$ cat config.mk
export PLATFORM = ihp-sg13g2
export DESIGN_NAME = multiplier_ctrl
export DESIGN_NICKNAME = d
export VERILOG_FILES = /design/src/rtl/multiplier_ctrl.sv
export SDC_FILE = /design/constraint.sdc
export NUM_CORES = 1
export LEC_CHECK = 0
export ABC_AREA = 1
export BUFFER_PORTS_ARGS = -buffer_cell sg13g2_buf_2
export CORE_MARGIN = 18
export CORE_UTILIZATION = 35
export DETAILED_ROUTE_END_ITERATION = 8
export PLACE_DENSITY = 0.54
export SYNTH_ARGS = -nofsm -noshare
export SYNTH_HDL_FRONTEND = slang
export SYNTH_SLANG_ARGS = --single-unit
$ cat constraint.sdc
create_clock -name clk -period 3.5 [get_ports clk]
set_input_delay 0.7 -clock clk [delete_from_list [all_inputs] [get_ports clk]]
set_output_delay 0.7 -clock clk [all_outputs]
set_load 0.005 [all_outputs]
$ cat src/rtl/multiplier_ctrl.sv
`default_nettype none
// ============================================================================
// Module   : multiplier_ctrl
// Purpose  : Sequencer for an 8-bit shift-add multiplier datapath. Accepts an
//            operand pair on a start/ready handshake, converts signed operands
//            to magnitudes, loads and steps the datapath until the multiplier
//            register is exhausted, then returns the sign-corrected product.
// Ports    : clk, rst            - clock, synchronous active-high reset
//            start, a, b         - request and operands (sampled when ready)
//            ready, done, result - handshake status and 16-bit product
//            dp_mp, dp_mc        - registered operand magnitudes to datapath
//            dp_load, dp_enable,
//            dp_psel             - datapath control strobes
//            dp_b0, dp_zero_flag,
//            dp_product          - datapath status and accumulator
// Revision : 1.0 - initial release
// ============================================================================
module multiplier_ctrl #(
  parameter int SIGNED   = 1,
  parameter int MAX_ITER = 8
) (
  input  logic        clk,
  input  logic        rst,
  input  logic        start,
  input  logic [7:0]  a,
  input  logic [7:0]  b,
  output logic        ready,
  output logic        done,
  output logic [15:0] result,
  output logic [7:0]  dp_mp,
  output logic [7:0]  dp_mc,
  output logic        dp_load,
  output logic        dp_enable,
  output logic        dp_psel,
  input  logic        dp_b0,
  input  logic        dp_zero_flag,
  input  logic [15:0] dp_product
);

  localparam int CNT_W = $clog2(MAX_ITER + 1);
  localparam logic [CNT_W-1:0] C_MAX_CNT = CNT_W'(MAX_ITER);

  typedef enum logic [2:0] {
    S_IDLE = 3'd0,
    S_LOAD = 3'd1,
    S_RUN  = 3'd2,
    S_FIX  = 3'd3,
    S_DONE = 3'd4
  } state_t;

  state_t            state_q;
  logic [CNT_W-1:0]  cnt_q;
  logic              neg_q;
  logic [15:0]       result_q;
  logic [7:0]        dp_mp_q;
  logic [7:0]        dp_mc_q;

  logic [7:0]        mag_a_d;
  logic [7:0]        mag_b_d;
  logic              neg_d;
  logic [15:0]       result_d;
  logic              run_step;

  // |x| as 8-bit unsigned; -128 wraps to 0x80, which is the correct magnitude.
  function automatic logic [7:0] magnitude(input logic [7:0] x);
    if ((SIGNED != 0) && x[7]) begin
      return ~x + 8'd1;
    end
    return x;
  endfunction

  always_comb begin
    mag_a_d  = magnitude(a);
    mag_b_d  = magnitude(b);
    neg_d    = (SIGNED != 0) ? (a[7] ^ b[7]) : 1'b0;
    // Two's-complement negate of zero is zero, so no special case is needed.
    result_d = neg_q ? (~dp_product + 16'd1) : dp_product;
  end

  // A RUN cycle steps the datapath unless the multiplier register is empty
  // or the iteration cap has been reached.
  assign run_step = (state_q == S_RUN) && !dp_zero_flag && (cnt_q != C_MAX_CNT);

  always_ff @(posedge clk) begin
    if (rst) begin
      state_q  <= S_IDLE;
      cnt_q    <= '0;
      neg_q    <= 1'b0;
      result_q <= 16'd0;
      dp_mp_q  <= 8'd0;
      dp_mc_q  <= 8'd0;
    end else begin
      case (state_q)
        // DONE accepts a new request exactly like IDLE so that back-to-back
        // operations need no idle cycle.
        S_IDLE, S_DONE: begin
          if (start) begin
            dp_mp_q <= mag_a_d;
            dp_mc_q <= mag_b_d;
            neg_q   <= neg_d;
            cnt_q   <= '0;
            state_q <= S_LOAD;
          end else begin
            state_q <= S_IDLE;
          end
        end
        S_LOAD: begin
          state_q <= S_RUN;
        end
        S_RUN: begin
          if (run_step) begin
            cnt_q <= cnt_q + 1'b1;
          end else begin
            state_q <= S_FIX;
          end
        end
        S_FIX: begin
          result_q <= result_d;
          state_q  <= S_DONE;
        end
        default: begin
          state_q <= S_IDLE;
        end
      endcase
    end
  end

  // Status and load strobe are decoded straight from the state register.
  assign ready     = (state_q == S_IDLE) || (state_q == S_DONE);
  assign done      = (state_q == S_DONE);
  assign dp_load   = (state_q == S_LOAD);
  assign dp_enable = run_step;
  assign dp_psel   = run_step & dp_b0;
  assign result    = result_q;
  assign dp_mp     = dp_mp_q;
  assign dp_mc     = dp_mc_q;

endmodule
`default_nettype wire
==> flow_metrics.tcl, run 1 <==
set metrics [dict create \
    avgSynthCellArea_sq_um 15.6 \
    power_per_cell_area_nw_per_um2 201 \
    worst_hold_path_type "reg -> reg" \
    wirelength_microns 7690 \
    grt_pass1_vias 1981 \
    initialDrtViolationCount 44 \
    ctsRootBufferMaster "buf_4" \
    max_clock_freq_mhz 560 \
    area_delta_synth_final_pct 26.4 \
    final.setup.tns_ns 0 \
    cp.required_ns 2.80 \
    synth_cell_type_count 28 \
    dieArea_sq_um 20200 \
    cp_max_fo 3 \
    vias_per_cell 5.04 \
    yosys_warnings 1 \
    ys_ff_latch 40 \
    drive_above_1_share 0.242 \
    path_common_cell "buf_2" \
    fillers 691 \
    grt_pass1_wl_microns 12000 \
    synthFlopType "dfrbpq_1" \
    route.metal4.wl_microns 34 \
    antenna_found_initial 0 \
    layout_commonest_cell "buf_2" \
    wire_per_inst_microns 20.4 \
    grt.total_usage 0.0543 \
    tap_cells 0 \
    finalSetupViolCount 0 \
    cts_resized 0 \
    drv_cap 0 \
    slew_viol_final 0 \
    grt_overflow 0 \
    crit_path_end_kind "output pin" \
    numPortBuffers 73 \
    first_pass_iters 5 \
    cts.htree.levels 3 \
    cts.sink_count 40 \
    hold_violations 0 \
    start_kind "input pin" \
    die_w_microns 142 \
    grt_use_metal2 0.134 \
    grtUsagemetal4 0 \
    crit_arrival_ns 1.09 \
    worst_slew_pin_slew_ns 0.205 \
    cts_setup_buffers 0 \
    coreArea_sq_um 10800 \
    p_leak_nw 377 \
    status "completed" \
    rows 27 \
    finalPower_mw 1.00 \
    rsz0062_at_grt "false" \
    max-clock-path-buffers 2 \
    ant_nets 0 \
    wl_metal3_microns 3470 \
    dpl.hpwl_microns 6370 \
    relSlewSlack 0.918 \
    path_class "in -> out" \
    numCtsBuffers 9 \
    cts_tree "built" \
    ctsHoldBuffers 0 \
    ys_seq_area_frac 0.496 \
    pin_count 74 \
    n_antenna_cell 0 \
    place.gp.congestion 0.514 \
    finalCriticalPeriod_ns 1.79 \
    mostFrequentLayoutCells "73 x buf_2, 42 x a21oi_1, 40 x dfrbpq_1, 40 x tiehi, 38 x o21ai_1" \
    start_util 0.366 \
    finClkSkew_ns 0.00313 \
    syn_area_sq_um 3950 \
    drcViolationCount 0 \
    crit_chain "buf_2 > nand3b_1 > inv_1 > buf_2" \
    period_share 0.510 \
    fp.dieH_microns 142 \
    num_vias 1895 \
    grt_max_degree 9 \
    grt-busiest-layer "Metal2" \
    clk_pin_slew_ns 0.04 \
    syn_inst 254 \
    vdd_drop_max_v 0.00174 \
    slowest_stage "nand3b_1" \
    clock_latency_ns 0.22 \
    cp_slowest_stage_delay_ns 0.14 \
    drv_fanout 0 \
    grt.metal3_usage 0.0885 \
    nets 415 \
    metal2_length_microns 4190 \
]
[report_power, final]
group / internal, mW / switching (mW)
clock network: 0.0942 / 0.0988
registers: 0.660 / 0.0131
logic: 0.0613 / 0.0734
total: 0.816 / 0.185
[area by class of cell]
class                   count  area (sq um)  area share
flip-flops and latches     40          1960       0.392
multi-input cells         170          1680       0.336
repair buffers             85           749       0.150
tie cells                  40           290      0.0581
inverters                  32           187      0.0374
clock buffers               9           131      0.0262
[Yosys cell counts, types with 2 or more instances]
master | number | area, sq um
a21oi_1 | 42 | 381
dfrbpq_1 | 40 | 1960
o21ai_1 | 38 | 345
inv_1 | 31 | 169
nand2_1 | 16 | 116
nor2_1 | 15 | 109
xnor2_1 | 15 | 218
nor3_1 | 9 | 81.6
xor2_1 | 9 | 131
buf_1 | 8 | 58.1
nand3_1 | 4 | 36.3
nand3b_1 | 4 | 50.8
a22oi_1 | 2 | 21.7
buf_8 | 2 | 47.2
nand2_2 | 2 | 21.8
nand2b_1 | 2 | 18.1
nand4_1 | 2 | 21.8
nor2b_2 | 2 | 25.4
nor3_2 | 2 | 32.7
[registers in the layout, indices dropped and copies added (netlist names)]
register,count
result,16
dp_mp,8
cnt_q,4
state_q,3
neg_q,1
dp_mc,8
[kinds of logic (layout without fill, tap and decap cells)]
family                 after synthesis  count (layout)  share of synthesized area
buffers and inverters               43             126                     0.0776
flip-flops                          40              40                      0.496
other                                1              40                    0.00184
XOR/XNOR                            24              24                     0.0882
AO/OA/AOI/OAI                       82              82                      0.189
AND/OR/NAND/NOR                     64              64                      0.147
[layer usage]
layer	part of all wire	vias to the layer above
Metal1	-	1080
Metal2	0.54	803
Metal5	0	-
Metal4	0.0044	0
Metal3	0.45	12
[worst paths after layout]
kind	from	end	slack, ns	depth (start not counted)
hold reg to reg	result[0]$_SDFFE_PP0P_	result[0]$_SDFFE_PP0P_	0.29	2
setup / recovery	dp_zero_flag	dp_enable	1.71	4
hold / removal	result[0]$_SDFFE_PP0P_	result[0]$_SDFFE_PP0P_	0.29	2
setup reg to reg	state_q[1]$_SDFFE_PP0P_	dp_mc[0]$_SDFFE_PP0P_	2.08	8
[worst max-delay path, delay by kind of cell]
kind,cells,cell delay [ns]
buffers and inverters,3,0.24
and+or+nand+nor,1,0.14
[through the flow]
step	utilization	instance area, sq um	cells	setup WS (ns)	hold slack [ns]
5_1_grt	0.463	4990	376	1.60	0.311
6_report	0.463	4990	376	1.71	0.288
3_5_place_dp	0.451	4860	367	1.48	0.281
4_1_cts	0.463	4990	376	1.71	0.292
3_3_place_gp	0.451	4860	367	1.52	0.276
2_1_floorplan	-	4230	293	1.73	0.264
(Power assumes the default switching activity.)
==> run 2, diff against run 1 <==
- PLACE_DENSITY: 0.54 -> 0.56
- clock period: 3.5 -> 1.47 ns (I/O delays scaled with it)
==> flow_metrics.tcl, run 2 (same netlist as run 1, synthesis figures left out) <==
set metrics [dict create \
    die_w_microns 142 \
    pin_count 74 \
    finalPower_mw 2.39 \
    grt-busiest-layer "Metal2" \
    cp.required_ns 1.18 \
    initialDrtViolationCount 67 \
    cts_resized 0 \
    start_kind "register" \
    max-clock-path-buffers 2 \
    ant_nets 0 \
    grt.metal3_usage 0.0890 \
    grt_pass1_vias 2073 \
    wirelength_microns 7920 \
    grt_overflow 0 \
    ctsRootBufferMaster "buf_4" \
    drv_cap 0 \
    fillers 690 \
    cts_tree "built" \
    drcViolationCount 0 \
    multi_input_area_sq_um 1680 \
    worst_hold_path_type "in -> reg" \
    netSwitchingFraction 0.186 \
    finalSetupViolCount 0 \
    grt_max_degree 9 \
    slew_viol_final 0 \
    crit_path_end_kind "output pin" \
    fp.dieH_microns 142 \
    drive_above_1_share 0.241 \
    max_clock_freq_mhz 793 \
    worst_slew_pin_slew_ns 0.181 \
    cts.sink_count 40 \
    slowest_stage "dfrbpq_1" \
    layout_commonest_cell "buf_2" \
    num_vias 1926 \
    finalCriticalPeriod_ns 1.26 \
    nets 425 \
    hold_violations 0 \
    place.gp.congestion 0.521 \
    drv_fanout 0 \
    wire_per_inst_microns 20.5 \
    dieArea_sq_um 20200 \
    regArea_sq_um 1960 \
    largest_register_ffs 16 \
    grt.total_usage 0.0568 \
    mostFrequentLayoutCells "75 x buf_2, 42 x a21oi_1, 40 x dfrbpq_1, 40 x tiehi, 38 x o21ai_1" \
    p_leak_nw 374 \
    cts.htree.levels 3 \
    n_antenna_cell 0 \
    relSlewSlack 0.928 \
    grtUsagemetal4 0 \
    cp_max_fo 4 \
    status "completed" \
    grt_use_metal2 0.144 \
    numCtsBuffers 9 \
    cts_setup_buffers 0 \
    final.setup.tns_ns 0 \
    vdd_drop_max_v 0.00362 \
    tap_cells 0 \
    ctsHoldBuffers 0 \
    power_per_cell_area_nw_per_um2 472 \
    crit_arrival_ns 0.97 \
    coreArea_sq_um 10800 \
    start_util 0.366 \
    path_class "reg -> out" \
    rows 27 \
    vias_per_cell 4.99 \
    antenna_found_initial 0 \
    clkPwrFrac 0.192 \
    p_int_mw 1.95 \
    dpl.hpwl_microns 6580 \
    cp_slowest_stage_delay_ns 0.19 \
    numPortBuffers 73 \
    power_switching_uw 445 \
    clk_pin_slew_ns 0.04 \
    first_pass_iters 4 \
    area_delta_synth_final_pct 28.3 \
    path_common_cell "inv_1" \
    p_seq_frac 0.670 \
    finClkSkew_ns 0.00473 \
    grt_pass1_wl_microns 12600 \
    power_frac_comb 0.138 \
    crit_chain "inv_1 > and3_1 > nand3b_1 > inv_1 > buf_2" \
    clock_latency_ns 0.23 \
    period_share 0.858 \
    rsz0062_at_grt "false" \
]
run 2: changes by cell type in the layout (fill, tap and decap cells not counted), sizes merged:
cell / before / now
buf: 94 / 104
run 2: power groups by stage:
stage,Sequential [mW],Clock [mW],Combinational (mW)
after floorplan,1.61,0,0.192
after global placement,1.62,0,0.332
after detailed placement,1.62,0,0.333
after CTS,1.60,0.483,0.334
after global routing,1.61,0.525,0.377
final,1.60,0.459,0.329
run 2: path summary, 6_finish.rpt:
kind                      startpoint                      to  slack (ns)  cells after the start
max reg2reg  state_q[0]$_SDFFE_PP0P_   cnt_q[3]$_SDFFE_PP0P_        0.30                      8
min                              rst   dp_mp[6]$_SDFFE_PP0P_        0.27                      2
min reg2reg   result[0]$_SDFFE_PP0P_  result[0]$_SDFFE_PP0P_        0.29                      2
max          state_q[0]$_SDFFE_PP0P_               dp_enable        0.21                      5
run 2: per-layer routing:
layer | share of wire | wire [microns]
Metal2 | 0.56 | 4470
Metal3 | 0.43 | 3390
Metal4 | 0.0071 | 56
Metal5 | 0 | 0
run 2: critical path, delay by kind of cell, from the launching register on:
family | cells | cell delay, ns
and+or+nand+nor | 2 | 0.32
DFF | 1 | 0.19
buffers and inverters | 3 | 0.25
run 2: final cells by class:
cell class / instances / share of cell area
Tie cell: 40 / 0.0573
Sequential cell: 40 / 0.387
Inverter: 32 / 0.0369
Clock buffer: 9 / 0.0258
Timing Repair Buffer: 95 / 0.163
Multi-Input combinational cell: 170 / 0.331
run 2: metrics by stage:
step	std cells	setup WS (ns)	instance area (sq um)	util	hold slack, ns
floorplan	293	0.106	4230	-	0.264
global placement	377	-0.000769	4940	0.458	0.276
detailed placement	377	-0.000744	4940	0.458	0.282
CTS	386	0.175	5070	0.470	0.258
global route	386	0.0628	5070	0.470	0.249
finish	386	0.209	5070	0.470	0.266
==> run 3, diff against run 2 <==
- ABC_AREA: 1 -> default
- CAP_MARGIN: default -> 20
==> flow_metrics.tcl, run 3 <==
set metrics [dict create \
    status "completed" \
    largest_register_ffs 16 \
    synthFlopType "dfrbpq_1" \
    cts.htree.levels 3 \
    initialDrtViolationCount 84 \
    p_int_mw 1.94 \
    yosysMostFrequentCell "dfrbpq_1" \
    ys_ff_latch 40 \
    clock_latency_ns 0.22 \
    power_per_cell_area_nw_per_um2 464 \
    drv_cap 0 \
    area_delta_synth_final_pct 27.6 \
    crit_path_end_kind "output pin" \
    cts_resized 0 \
    rr_worst_depth 6 \
    wirelength_microns 8490 \
    worstHoldEndpoint "dp_mp[0]$_SDFFE_PP0P_" \
    fillers 717 \
    p_leak_nw 403 \
    synthSimpleGateAreaFrac 0.226 \
    mostFrequentLayoutCells "73 x buf_2, 40 x dfrbpq_1, 40 x tiehi" \
    drive_above_1_share 0.226 \
    hold_ws_ns 0.263 \
    finalCriticalPeriod_ns 1.32 \
    clkPwrFrac 0.193 \
    max_clock_freq_mhz 760 \
    synth_comb_area_leader "simple AND/OR/NAND/NOR gates" \
    cts_tree "built" \
    layout_setup_ws_ns 0.154 \
    whs_path_depth 3 \
    ys_seq_area_frac 0.485 \
    pin_count 74 \
    grt_overflow 0 \
    yosys_warnings 1 \
    finalSetupViolCount 0 \
    clk_pin_slew_ns 0.04 \
    finClkSkew_ns 0.00363 \
    slew_viol_final 0 \
    r2r-start "state_q[1]$_SDFFE_PP0P_" \
    period_share 0.895 \
    synth_top_cell_area_share 0.485 \
    final.setup.tns_ns 0 \
    drv_fanout 0 \
    fp.dieH_microns 143 \
    cts_setup_buffers 0 \
    grt_pass1_wl_microns 13100 \
    grt_max_degree 9 \
    worst_slew_pin_slew_ns 0.292 \
    rsz0062_at_grt "false" \
    start_util 0.357 \
    antenna_found_initial 0 \
    power_frac_comb 0.144 \
    ctsHoldBuffers 0 \
    path_class "reg -> out" \
    cp.required_ns 1.18 \
    n_antenna_cell 0 \
    die_w_microns 143 \
    crit_arrival_ns 1.02 \
    vias_per_cell 5.23 \
    yosysTopAreaCell "dfrbpq_1" \
    first_pass_iters 4 \
    p_seq_frac 0.663 \
    ant_nets 0 \
    synth_common_cells "40 x dfrbpq_1, 34 x nor2_1, 29 x a21oi_1, 29 x o21ai_1, 23 x nand2_1" \
    place.gp.congestion 0.505 \
    numPortBuffers 73 \
    dieArea_sq_um 20600 \
    synth_cell_type_count 29 \
    num_vias 2014 \
    reg2reg_to "dp_mp[5]$_SDFFE_PP0P_" \
    synthMuxAreaShare 0.0180 \
    numCtsBuffers 9 \
    netSwitchingFraction 0.189 \
    start_kind "register" \
    synth-xor-area-share 0.0969 \
    hp-start "a[0]" \
    rrSetupSlack_ns 0.36 \
    drcViolationCount 0 \
    hold_violations 0 \
    syn_inst 256 \
    synth_compound_area_frac 0.140 \
    dpl.cell_count 376 \
    grt_pass1_vias 2110 \
    ctsRootBufferMaster "buf_4" \
    grt.total_usage 0.0580 \
    power_switching_uw 451 \
    vdd_drop_max_v 0.00573 \
    worst_hold_path_type "in -> reg" \
    synth_area_leaders "dfrbpq_1 48%, a21oi_1 6.5%, o21ai_1 6.5%" \
    wire_per_inst_microns 22.1 \
    layout_commonest_cell "buf_2" \
    tap_cells 0 \
    relSlewSlack 0.884 \
    coreArea_sq_um 11300 \
    rows 28 \
    cp_max_fo 5 \
    nets 424 \
    postPlaceCellArea_sq_um 5030 \
    avgSynthCellArea_sq_um 15.8 \
    fin_area_sq_um 5160 \
    max-clock-path-buffers 2 \
    syn_area_sq_um 4040 \
    cts.sink_count 40 \
    post-place-ws_ns 0.0459 \
    dpl.hpwl_microns 6930 \
    final_cells 385 \
]
-- run 3: changes by cell type in the layout (fill, tap and decap cells not counted), moves of 6 or more --
| cell | delta |
|---|---|
| nor2_1 | +19 |
| o21ai_1 | -9 |
| and2_1 | +6 |
| nor3_1 | +6 |
| inv_1 | -27 |
| nor2b_1 | +6 |
| a21oi_1 | -13 |
| nand2_1 | +7 |
-- run 3: final cells by class --
cell class	count	area (sq um)	area share
tie	40	290	0.0563
clock buffer	9	131	0.0253
multi-input combinational	198	1940	0.376
inverter	5	29.0	0.00563
timing repair buffer	93	807	0.157
sequential	40	1960	0.380
-- run 3: critical path: stages (launching register included) --
cell      delay, ns
dfrbpq_1       0.22
nor2b_1        0.14
nor2b_1        0.12
and2_1         0.14
and2_1         0.10
buf_2          0.07
-- run 3: worst max-delay path by stage --
stage,from,endpoint,slack [ns],cells past startpoint
after floorplan,dp_product[0],result[15]$_SDFFE_PP0P_,0.25,5
after global placement,dp_product[4],result[13]$_SDFFE_PP0P_,0.09,6
after detailed placement,dp_product[4],result[15]$_SDFFE_PP0P_,0.05,6
after CTS,state_q[1]$_SDFFE_PP0P_,dp_psel,0.13,5
after global routing,state_q[1]$_SDFFE_PP0P_,dp_psel,0.03,5
final,state_q[1]$_SDFFE_PP0P_,dp_psel,0.15,5
-- run 3: routing by layer --
layer,GRT usage,wire [microns]
Metal2,0.142,4510
Metal5,0,0
Metal4,0,113
Metal3,0.0954,3870
-- run 3: power groups by stage --
| stage | clock network (mW) | registers (mW) | logic, mW |
|---|---|---|---|
| after global routing | 0.534 | 1.59 | 0.390 |
| final | 0.462 | 1.59 | 0.344 |
| after floorplan | 0 | 1.60 | 0.191 |
| after CTS | 0.485 | 1.59 | 0.350 |
| after global placement | 0 | 1.61 | 0.345 |
| after detailed placement | 0 | 1.61 | 0.347 |
-- run 3: stage by stage --
step	power, mW	util
6_report	2.39	0.455
5_1_grt	2.52	0.455
4_1_cts	2.42	0.455
3_5_place_dp	1.95	0.444
3_3_place_gp	1.95	0.444
2_1_floorplan	1.79	-
-- run 3: logic make-up after synthesis --
logic type,count (synthesis)
other,1
AOI/OAI and AO/OA,61
xor gates and xnor gates,27
buffers and inverters,17
DFF,40
and+or+nand+nor,106
muxes,4
